===== src/rtl/instr_fetch_unit.sv =====
// Instruction fetch unit: registered PC drives instruction memory, fetched
// words go into a 2-entry {pc, instr} FIFO drained by the decode stage.
// Redirects flush the buffer and restart fetch at a word-aligned target.
// Optional feature: define IFU_HALT_DETECT_EN to stop fetching on an all-zero
// instruction word (the word is not buffered and the unit enters HALTED).
module instr_fetch_unit #(
  parameter logic [31:0] RESET_PC = 32'h0000_0000
) (
  input  logic        clk,
  input  logic        rst_n,
  output logic [31:0] imem_addr,
  input  logic [31:0] imem_data,
  output logic        imem_en,
  output logic        if_valid,
  input  logic        if_ready,
  output logic [31:0] if_instr,
  output logic [31:0] if_pc,
  input  logic        redirect_valid,
  input  logic [31:0] redirect_pc,
  output logic        halted
);

  typedef enum logic {RUN, HALTED} state_e;

  state_e      state_q, state_d;
  logic [31:0] pc_q, pc_d;
  logic [1:0]  count_q, count_d;
  logic [31:0] slot0Pc_q, slot0Pc_d, slot0Instr_q, slot0Instr_d;
  logic [31:0] slot1Pc_q, slot1Pc_d, slot1Instr_q, slot1Instr_d;

  logic fetchEn;
  logic haltHit;
  logic pushEn;
  logic popEn;
  logic unusedRedirectLsbs;

  // Redirect targets are forced to word alignment, so the low bits are dropped.
  assign unusedRedirectLsbs = ^redirect_pc[1:0];

  // Fetch/halt control: fetch only with space known at cycle start, no redirect.
  always_comb begin
    state_d = state_q;
    fetchEn = 1'b0;
    haltHit = 1'b0;
    if (rst_n && !redirect_valid && (state_q == RUN) && (count_q != 2'd2)) begin
      fetchEn = 1'b1;
    end
`ifdef IFU_HALT_DETECT_EN
    haltHit = fetchEn && (imem_data == 32'h0000_0000);
`endif
    if (redirect_valid) begin
      state_d = RUN;
    end else if (haltHit) begin
      state_d = HALTED;
    end
  end

  assign pushEn = fetchEn && !haltHit;
  assign popEn  = if_valid && if_ready && !redirect_valid;

  // FIFO and PC next-state: slot0 is always the head; pops shift slot1 down.
  always_comb begin
    pc_d         = pc_q;
    count_d      = count_q;
    slot0Pc_d    = slot0Pc_q;
    slot0Instr_d = slot0Instr_q;
    slot1Pc_d    = slot1Pc_q;
    slot1Instr_d = slot1Instr_q;
    if (redirect_valid) begin
      count_d = 2'd0;
      pc_d    = {redirect_pc[31:2], 2'b00};
    end else begin
      if (pushEn) begin
        pc_d = pc_q + 32'd4;
      end
      case ({popEn, pushEn})
        2'b11: begin
          slot0Pc_d    = pc_q;
          slot0Instr_d = imem_data;
        end
        2'b10: begin
          slot0Pc_d    = slot1Pc_q;
          slot0Instr_d = slot1Instr_q;
          count_d      = count_q - 2'd1;
        end
        2'b01: begin
          if (count_q == 2'd0) begin
            slot0Pc_d    = pc_q;
            slot0Instr_d = imem_data;
          end else begin
            slot1Pc_d    = pc_q;
            slot1Instr_d = imem_data;
          end
          count_d = count_q + 2'd1;
        end
        default: ;
      endcase
    end
  end

  // State register with synchronous active-low reset.
  always_ff @(posedge clk) begin
    if (!rst_n) begin
      state_q      <= RUN;
      pc_q         <= RESET_PC;
      count_q      <= 2'd0;
      slot0Pc_q    <= 32'd0;
      slot0Instr_q <= 32'd0;
      slot1Pc_q    <= 32'd0;
      slot1Instr_q <= 32'd0;
    end else begin
      state_q      <= state_d;
      pc_q         <= pc_d;
      count_q      <= count_d;
      slot0Pc_q    <= slot0Pc_d;
      slot0Instr_q <= slot0Instr_d;
      slot1Pc_q    <= slot1Pc_d;
      slot1Instr_q <= slot1Instr_d;
    end
  end

  assign imem_addr = pc_q;
  assign imem_en   = fetchEn;
  assign if_valid  = (count_q != 2'd0);
  assign if_instr  = slot0Instr_q;
  assign if_pc     = slot0Pc_q;

`ifdef IFU_HALT_DETECT_EN
  assign halted = (state_q == HALTED);
`else
  assign halted = 1'b0;
`endif

endmodule


===== config.mk =====
export PLATFORM = ihp-sg13g2
export DESIGN_NAME = instr_fetch_unit
export DESIGN_NICKNAME = d
export VERILOG_FILES = /design/src/rtl/instr_fetch_unit.sv
export SDC_FILE = /design/constraint.sdc
export NUM_CORES = 1
export LEC_CHECK = 0
export BUFFER_PORTS_ARGS = -buffer_cell sg13g2_buf_2
export CELL_PAD_IN_SITES_DETAIL_PLACEMENT = 1
export CELL_PAD_IN_SITES_GLOBAL_PLACEMENT = 2
export CORE_ASPECT_RATIO = 0.7
export CORE_MARGIN = 20
export CORE_UTILIZATION = 33
export CTS_CLUSTER_DIAMETER = 200
export DETAILED_ROUTE_END_ITERATION = 10
export MAX_ROUTING_LAYER = Metal4
export PLACE_DENSITY = 0.82
export REMOVE_ABC_BUFFERS = 1
export SYNTH_ARGS = -nofsm -noshare
export SYNTH_HDL_FRONTEND = slang
export SYNTH_SLANG_ARGS = --single-unit
export TNS_END_PERCENT = 50

===== constraint.sdc =====
create_clock -name clk -period 1.19 [get_ports clk]
set_input_delay 0.119 -clock clk [delete_from_list [all_inputs] [get_ports clk]]
set_output_delay 0.119 -clock clk [all_outputs]
set_load 0.01 [all_outputs]

===== ihp-sg13g2_excerpts/config.mk =====
# Excerpt of ihp-sg13g2/config.mk
# A value set with ?= is a default, which the design's own settings replace.
export DONT_USE_CELLS += \
sg13g2_lgcp_1 \
sg13g2_sighold \
sg13g2_slgcp_1 \
sg13g2_dfrbp_2
export MIN_ROUTING_LAYER    ?= Metal2
export MAX_ROUTING_LAYER    ?= Metal5

===== ihp-sg13g2_excerpts/tech.lef =====
# Excerpt of ihp-sg13g2/lef/sg13g2_tech.lef
LAYER Metal1
  TYPE ROUTING ;
  DIRECTION HORIZONTAL ;
  PITCH 0.42 ;
  WIDTH 0.16 ;
END Metal1
LAYER Metal2
  TYPE ROUTING ;
  DIRECTION VERTICAL ;
  PITCH 0.48 ;
  WIDTH 0.20 ;
END Metal2
LAYER Metal3
  TYPE ROUTING ;
  DIRECTION HORIZONTAL ;
  PITCH 0.42 ;
  WIDTH 0.20 ;
END Metal3
LAYER Metal4
  TYPE ROUTING ;
  DIRECTION VERTICAL ;
  PITCH 0.48 ;
  WIDTH 0.20 ;
END Metal4
LAYER Metal5
  TYPE ROUTING ;
  DIRECTION HORIZONTAL ;
  PITCH 0.42 ;
  WIDTH 0.20 ;
END Metal5
# Excerpt of ihp-sg13g2/lef/sg13g2_stdcell.lef
SITE CoreSite
  CLASS CORE ;
  SIZE 0.48 BY 3.78 ;
END CoreSite

===== ihp-sg13g2_excerpts/setRC.tcl =====
# Excerpt of ihp-sg13g2/setRC.tcl
# Resistance in kohm and capacitance in pF, per um of wire. Final timing uses extracted values instead.
set_layer_rc -layer Metal2 -resistance 2.53519E-03 -capacitance 1.69121E-04
set_layer_rc -layer Metal3 -resistance 1.54329E-03 -capacitance 1.82832E-04
set_layer_rc -layer Metal4 -resistance 6.31424E-04 -capacitance 1.66454E-04
set_layer_rc -layer Metal5 -resistance 6.84051E-04 -capacitance 8.57431E-05
set_wire_rc -signal -resistance 2.07259E-03 -capacitance 1.73072E-04
set_wire_rc -clock -resistance 2.48603E-03 -capacitance 1.44812E-04

===== ihp-sg13g2_excerpts/cells.lib =====
/* Excerpt of the cell library that the flow read, with its values unchanged. It holds, for a
   selection of cell families, the type with the most instances after synthesis. Some cells of the
   worst setup path after synthesis are included. Some of that path's arcs have their delay table,
   with only the index points near the path's slews and loads. Everything else is left out. */
/* ihp-sg13g2/lib/sg13g2_stdcell_typ_1p20V_25C.lib */
library (sg13g2_stdcell_typ_1p20V_25C) {
  delay_model : table_lookup;
  capacitive_load_unit (1,pf);
  leakage_power_unit : "1pW";
  time_unit : "1ns";
  voltage_unit : "1V";
  input_threshold_pct_fall : 50;
  input_threshold_pct_rise : 50;
  nom_temperature : 25;
  nom_voltage : 1.2;
  output_threshold_pct_fall : 50;
  output_threshold_pct_rise : 50;
  slew_lower_threshold_pct_fall : 20;
  slew_lower_threshold_pct_rise : 20;
  slew_upper_threshold_pct_fall : 80;
  slew_upper_threshold_pct_rise : 80;
  operating_conditions (sg13g2_stdcell_typ_1p20V_25C) {
    process : 1;
    temperature : 25;
    voltage : 1.2;
  }
  lu_table_template (TIMING_DELAY_7x7ds1) {
    variable_1 : input_net_transition;
    variable_2 : total_output_net_capacitance;
  }
  cell (sg13g2_a21oi_1) {
    area : 9.072;
    cell_leakage_power : 114.477;
    pin (Y) {
      direction : "output";
      function : "!((A1*A2)+B1)";
    }
    pin (A1) {
      direction : "input";
      capacitance : 0.00301392;
      rise_capacitance : 0.00298592;
      fall_capacitance : 0.00304192;
    }
    pin (A2) {
      direction : "input";
      capacitance : 0.00304949;
      rise_capacitance : 0.00309582;
      fall_capacitance : 0.00300316;
    }
    pin (B1) {
      direction : "input";
      capacitance : 0.00287829;
      rise_capacitance : 0.0029488;
      fall_capacitance : 0.00280779;
    }
  }
  cell (sg13g2_and4_1) {
    area : 14.5152;
    pin (X) {
      direction : "output";
      function : "(A*B*C*D)";
      timing () {
        related_pin : "B";
        timing_sense : positive_unate;
        timing_type : combinational;
        cell_rise (TIMING_DELAY_7x7ds1) {
          index_1 ("0.0186, 0.0966, 0.174");
          index_2 ("0.001, 0.0234");
          values ( \
            "0.127583, 0.210797", \
            "0.157046, 0.240545", \
            "0.18056, 0.26552" \
          );
        }
      }
      timing () {
        related_pin : "C";
        timing_sense : positive_unate;
        timing_type : combinational;
        cell_rise (TIMING_DELAY_7x7ds1) {
          index_1 ("0.0186, 0.0966, 0.174");
          index_2 ("0.001, 0.0234, 0.039");
          values ( \
            "0.135677, 0.218892, 0.264012", \
            "0.163985, 0.247489, 0.292928", \
            "0.185561, 0.270213, 0.315775" \
          );
        }
      }
    }
    pin (A) {
      direction : "input";
      capacitance : 0.00236977;
      rise_capacitance : 0.0023564;
      fall_capacitance : 0.00238314;
    }
    pin (B) {
      direction : "input";
      capacitance : 0.00249579;
      rise_capacitance : 0.00253026;
      fall_capacitance : 0.00246131;
    }
    pin (C) {
      direction : "input";
      capacitance : 0.00249119;
      rise_capacitance : 0.00253497;
      fall_capacitance : 0.00244741;
    }
    pin (D) {
      direction : "input";
      capacitance : 0.00249915;
      rise_capacitance : 0.00255237;
      fall_capacitance : 0.00244592;
    }
  }
  cell (sg13g2_buf_8) {
    area : 23.5872;
    pin (X) {
      direction : "output";
      function : "A";
      timing () {
        related_pin : "A";
        timing_sense : positive_unate;
        timing_type : combinational;
        cell_rise (TIMING_DELAY_7x7ds1) {
          index_1 ("0.0186, 0.0966");
          index_2 ("0.001, 0.1872");
          values ( \
            "0.0558704, 0.128711", \
            "0.0936785, 0.167695" \
          );
        }
      }
    }
    pin (A) {
      direction : "input";
      capacitance : 0.00856578;
      rise_capacitance : 0.00870885;
      fall_capacitance : 0.00842272;
    }
  }
  cell (sg13g2_dfrbpq_1) {
    area : 48.9888;
    cell_leakage_power : 510.516;
    pin (Q) {
      direction : "output";
      function : "IQ";
      timing () {
        related_pin : "CLK";
        timing_sense : non_unate;
        timing_type : rising_edge;
        cell_rise (TIMING_DELAY_7x7ds1) {
          index_1 ("0.0186, 0.0966");
          index_2 ("0.001, 0.0234, 0.039");
          values ( \
            "0.156312, 0.221556, 0.264872", \
            "0.193883, 0.259702, 0.303134" \
          );
        }
      }
    }
    pin (CLK) {
      direction : "input";
      capacitance : 0.00276968;
      rise_capacitance : 0.00296935;
      fall_capacitance : 0.00253673;
    }
    pin (D) {
      direction : "input";
      capacitance : 0.00141962;
      rise_capacitance : 0.00140953;
      fall_capacitance : 0.00142972;
    }
    pin (RESET_B) {
      direction : "input";
      capacitance : 0.00508666;
      rise_capacitance : 0.00509659;
      fall_capacitance : 0.00507838;
    }
    ff (IQ,IQN) {
      clear : "RESET_B'";
      clocked_on : "CLK";
      next_state : "D";
    }
  }
  cell (sg13g2_nor3_1) {
    area : 9.072;
    cell_leakage_power : 95.0841;
    pin (Y) {
      direction : "output";
      function : "!(A+B+C)";
    }
    pin (A) {
      direction : "input";
      capacitance : 0.00301098;
      rise_capacitance : 0.00297013;
      fall_capacitance : 0.00305182;
    }
    pin (B) {
      direction : "input";
      capacitance : 0.00302226;
      rise_capacitance : 0.00301265;
      fall_capacitance : 0.00303188;
    }
    pin (C) {
      direction : "input";
      capacitance : 0.00289876;
      rise_capacitance : 0.00297618;
      fall_capacitance : 0.00282134;
    }
  }
  cell (sg13g2_nor4_2) {
    area : 21.7728;
    pin (Y) {
      direction : "output";
      function : "!(A+B+C+D)";
      timing () {
        related_pin : "D";
        timing_sense : negative_unate;
        timing_type : combinational;
        cell_fall (TIMING_DELAY_7x7ds1) {
          index_1 ("0.0186, 0.0966");
          index_2 ("0.001, 0.0468");
          values ( \
            "0.023581, 0.0761434", \
            "0.047281, 0.122949" \
          );
        }
      }
    }
    pin (A) {
      direction : "input";
      capacitance : 0.00575888;
      rise_capacitance : 0.00569235;
      fall_capacitance : 0.0058254;
    }
    pin (B) {
      direction : "input";
      capacitance : 0.00571716;
      rise_capacitance : 0.00569981;
      fall_capacitance : 0.0057345;
    }
    pin (C) {
      direction : "input";
      capacitance : 0.00567206;
      rise_capacitance : 0.00570015;
      fall_capacitance : 0.00564397;
    }
    pin (D) {
      direction : "input";
      capacitance : 0.00553397;
      rise_capacitance : 0.00571868;
      fall_capacitance : 0.00534926;
    }
  }
  cell (sg13g2_o21ai_1) {
    area : 9.072;
    cell_leakage_power : 126.64;
    pin (Y) {
      direction : "output";
      function : "!((A1+A2)*B1)";
    }
    pin (A1) {
      direction : "input";
      capacitance : 0.00337155;
      rise_capacitance : 0.00346418;
      fall_capacitance : 0.00327892;
    }
    pin (A2) {
      direction : "input";
      capacitance : 0.0033406;
      rise_capacitance : 0.00352754;
      fall_capacitance : 0.00315366;
    }
    pin (B1) {
      direction : "input";
      capacitance : 0.00320963;
      rise_capacitance : 0.00329962;
      fall_capacitance : 0.00311964;
    }
  }
}

* Use of the excerpt's cells after synthesis
** Instances and area
- dfrbpq_1 :: count 156, area of all instances 7642.3 um2
- a21oi_1 :: count 93, area of all instances 843.7 um2
- o21ai_1 :: count 90, area of all instances 816.5 um2
- nor3_1 :: count 77, area of all instances 698.5 um2
- buf_8 :: count 14, area of all instances 330.2 um2
- and4_1 :: count 6, area of all instances 87.1 um2
- nor4_2 :: count 3, area of all instances 65.3 um2
- types not in the excerpt (27) :: count 501, area of all instances 4668.5 um2
- total :: count 940, area of all instances 15152.1 um2

* Slew, load and delay along the worst setup path after synthesis
No wires, ideal clock.
** Launch
- Path type :: register to register
- Clock arrival at the launching flip-flop :: 0.0000 ns
** Arc by arc
- dfrbpq_1 :: pins CLK -> Q, edge in and out rise -> rise, input transition 0.0000 ns, load capacitance 0.0187 pF, arc delay 0.1988 ns, output arrival 0.1988 ns
- buf_8 :: pins A -> X, edge in and out rise -> rise, input transition 0.0851 ns, load capacitance 0.0204 pF, arc delay 0.0958 ns, output arrival 0.2946 ns
- and4_1 :: pins B -> X, edge in and out rise -> rise, input transition 0.0268 ns, load capacitance 0.0039 pF, arc delay 0.1413 ns, output arrival 0.4360 ns
- buf_4 :: pins A -> X, edge in and out rise -> rise, input transition 0.0429 ns, load capacitance 0.0241 pF, arc delay 0.1028 ns, output arrival 0.5387 ns
- and4_1 :: pins C -> X, edge in and out rise -> rise, input transition 0.0419 ns, load capacitance 0.0115 pF, arc delay 0.1830 ns, output arrival 0.7217 ns
- and4_1 :: pins B -> X, edge in and out rise -> rise, input transition 0.0713 ns, load capacitance 0.0087 pF, arc delay 0.1762 ns, output arrival 0.8979 ns
- buf_8 :: pins A -> X, edge in and out rise -> rise, input transition 0.0612 ns, load capacitance 0.0192 pF, arc delay 0.0837 ns, output arrival 0.9816 ns
- and4_1 :: pins B -> X, edge in and out rise -> rise, input transition 0.0251 ns, load capacitance 0.0057 pF, arc delay 0.1476 ns, output arrival 1.1292 ns
- nor4_2 :: pins D -> Y, edge in and out rise -> fall, input transition 0.0509 ns, load capacitance 0.0014 pF, arc delay 0.0340 ns, output arrival 1.1632 ns
** At the end point
- Arrival :: 1.1632 ns
- Data required time :: 1.0653 ns
- Slack :: -0.0980 ns

==> results.py <==
metrics = {
    "floorplanning": {
        "rows": 46,
        "ios": 167,
        "die_x_um": 296,
        "start_util_pct": 34.1,
        "core-area_um2": 44500,
        "die_h_um": 219,
        "fp.dieArea_um2": 64900,
        "taps": 0,
    },
    "status": {
        "run_status": "finished with violations",
        "violations": "max-fanout violations, negative setup slack",
    },
    "grt": {
        "gr-usage-metal2_pct": 20.6,
        "grt_pass1_vias": 8923,
        "grt_use_total_pct": 11.7,
        "busiest_layer": "Metal2",
        "grt.metal4_usage_pct": 0,
        "antenna_found_initial": 0,
        "grt-ovfl-total": 0,
        "use_metal3_pct": 13.8,
        "grt_max_degree": 17,
        "grt_pass1_wl_um": 63900,
    },
    "clock_network": {
        "cts.path.max_buffers": 3,
        "tritoncts": "built",
        "htreeDepth": 5,
        "clkTransAtPathRegs_ns": 0.03,
        "cts_sinks": 156,
        "clk_latency_ns": 0.37,
        "cts_root_buffer": "buf_8",
        "cts_made_buffers": 49,
    },
    "setup_path": {
        "r2r_cells": 12,
        "crit_fanout": 2,
        "crit_path_end_kind": "primary output",
        "regToRegSetupSlack_ns": -0.10,
        "required_ns": 1.07,
        "worstSetupPathType": "register to primary output",
        "reg2reg_to": "if_pc[28]",
        "reg2reg_from": "count_q[1]",
        "critPathLaunchType": "register",
        "cp-startpoint": "count_q[1]",
        "arrival_ns": 1.18,
        "crit_end": "imem_en",
    },
    "finish": {
        "most-common-layout-cells": "buf_2 (186), tiehi (156), dfrbpq_1 (151), buf_1 (100)",
        "fillers": 2918,
        "final_area_um2": 23200,
        "drive_gt1_share_pct": 27.1,
        "seqCellArea_um2": 7650,
        "nNetsFinal": 1563,
        "syn_to_final_growth_pct": 52.8,
        "n_antenna_cell": 0,
        "layout_commonest_cell": "buf_2",
        "multiInputGateArea_um2": 6710,
    },
    "place": {
        "place_area_um2": 19000,
        "pre_cts_slack_ns": -0.166,
        "hpwlAfterDp_um": 31300,
        "numPortBuffers": 159,
        "place_congestion": 0.672,
    },
    "run": {
        "maxCapViolCount": 0,
    },
    "synthesis": {
        "syn_area_um2": 15200,
        "avgSynthCellArea_um2": 16.1,
        "synth_seq_cells": 156,
        "ys.flop_type": "dfrbpq_1",
        "yosysWarnings": 1,
        "netlist_instances": 940,
        "ys_types": 34,
        "yosysSeqAreaShare_pct": 50.4,
    },
    "timing": {
        "drv_fanout": 1,
        "slew_violations": 0,
        "rsz0062_at_grt": "yes",
        "finalHoldViolCount": 0,
        "skew_ns": 0.00599,
        "period_needed_ns": 1.30,
        "min_period_over_period_pct": 110,
        "max-slew-margin-rel_pct": 90.8,
        "tightest_slew_ns": 0.230,
        "max_freq_ghz": 0.767,
        "setup_viol": 116,
        "fin_ws_ns": -0.114,
    },
    "power": {
        "pwr_density_cell_nw_per_um2": 650,
        "peakVddDrop_mv": 9.58,
        "leakage_nw": 1390,
    },
    "detailed_routing": {
        "drt_pass1_iterations": 4,
        "antenna_left": 0,
        "wire_per_inst_um": 28.3,
        "wl_um": 42300,
        "drt-initial-drc-count": 338,
        "drcViolationCount": 0,
        "via_count": 8110,
        "vias_per_cell": 5.42,
    },
    "min_path": {
        "hold_class": "input port to register",
    },
}
-- metrics by stage --
stage,total power [W],setup TNS [ns],instances,hold WS (ns),utilization (%)
after floorplan,0.00812,-298.60,997,0.206,-
after global placement,0.00878,-7.43,1354,0.291,42.7
after detailed placement,0.00881,-9.79,1354,0.296,42.7
after CTS,0.0149,-1.56,1480,0.136,49.4
after global routing,0.0156,-11.86,1497,0.161,52.0
final,0.0150,-4.59,1497,0.156,52.0
-- where the power goes --
| group | switching [W] | internal (W) | total (W) |
|---|---|---|---|
| logic | 0.000792 | 0.000867 | 0.00166 |
| clock network | 0.00189 | 0.00400 | 0.00589 |
| registers | 0.0000996 | 0.00740 | 0.00750 |
| total | 0.00278 | 0.0123 | 0.0150 |
-- critical path: stages (launching register included) --
cell      delay (ns)
dfrbpq_2        0.19
nor2b_2         0.11
or2_1           0.12
buf_8           0.10
inv_8           0.03
buf_16          0.07
buf_16          0.07
buf_1           0.06
buf_2           0.08
-- layout make-up --
class / count / area share (%)
inverters: 12 / 0.345
repair buffers: 447 / 26.0
clock buffers: 49 / 6.50
multi-input cells: 668 / 29.0
tie cells: 161 / 5.05
clock inverters: 4 / 0.0940
flip-flops and latches: 156 / 33.0
-- synth_stat cells, types with 10 or more instances --
master / count / share of area (%)
nand2b_1: 64 / 3.8
buf_8: 14 / 2.2
o21ai_1: 90 / 5.4
dfrbpq_1: 156 / 50
and3_1: 67 / 5.6
buf_1: 55 / 2.6
nor3_1: 77 / 4.6
nand2_1: 73 / 3.5
inv_1: 11 / 0.40
xnor2_1: 11 / 1.1
buf_4: 10 / 0.96
nand3_1: 70 / 4.2
nor2_1: 68 / 3.3
buf_2: 22 / 1.3
a21oi_1: 93 / 5.6
xor2_1: 10 / 0.96
-- cells by family (layout without fill, tap and decap cells) --
kind of cell	Yosys count	in the layout	share of synthesized area, %
AOI/OAI and AO/OA	186	186	11.2
muxes	1	1	0.120
other	2	161	0.0958
buffers and inverters	114	512	7.86
xor gates and xnor gates	21	21	2.01
DFF	156	156	50.4
and+or+nand+nor	460	460	28.2
-- how the worst min path moves through the flow --
stage | start | to | slack [ns] | depth (start not counted)
after floorplan | rst_n | imem_addr[10] | 0.21 | 2
after global placement | slot1Pc_q[11] | slot1Pc_q[11] | 0.29 | 2
after detailed placement | slot1Pc_q[11] | slot1Pc_q[11] | 0.30 | 2
after CTS | rst_n | imem_addr[3] | 0.14 | 5
after global routing | rst_n | imem_addr[3] | 0.16 | 5
final | rst_n | imem_addr[3] | 0.16 | 5
-- routing by layer --
| metal | up-vias | wire (um) |
|---|---|---|
| Metal1 | 4314 | - |
| Metal3 | 82 | 18600 |
| Metal4 | 0 | 318 |
| Metal5 | - | 0 |
| Metal2 | 3714 | 23400 |
-- registers in the layout (all words and copies together), names as in the netlist --
signal and count:
if_instr 32, slot1Instr_q 32, if_pc 30, imem_addr 30, slot1Pc_q 30, count_q 2
-- what timing repair did --
action / 4_1_cts / 5_1_grt
gates resized for setup: 49 / 121
hold endpoints to repair: 70 / 0
endpoints found under the setup margin: 96 / 149
hold buffers: 65 / 0
cloned: 0 / 0
pin swaps: 7 / 50
setup buffers: 8 / 18
(Power assumes the default switching activity.)
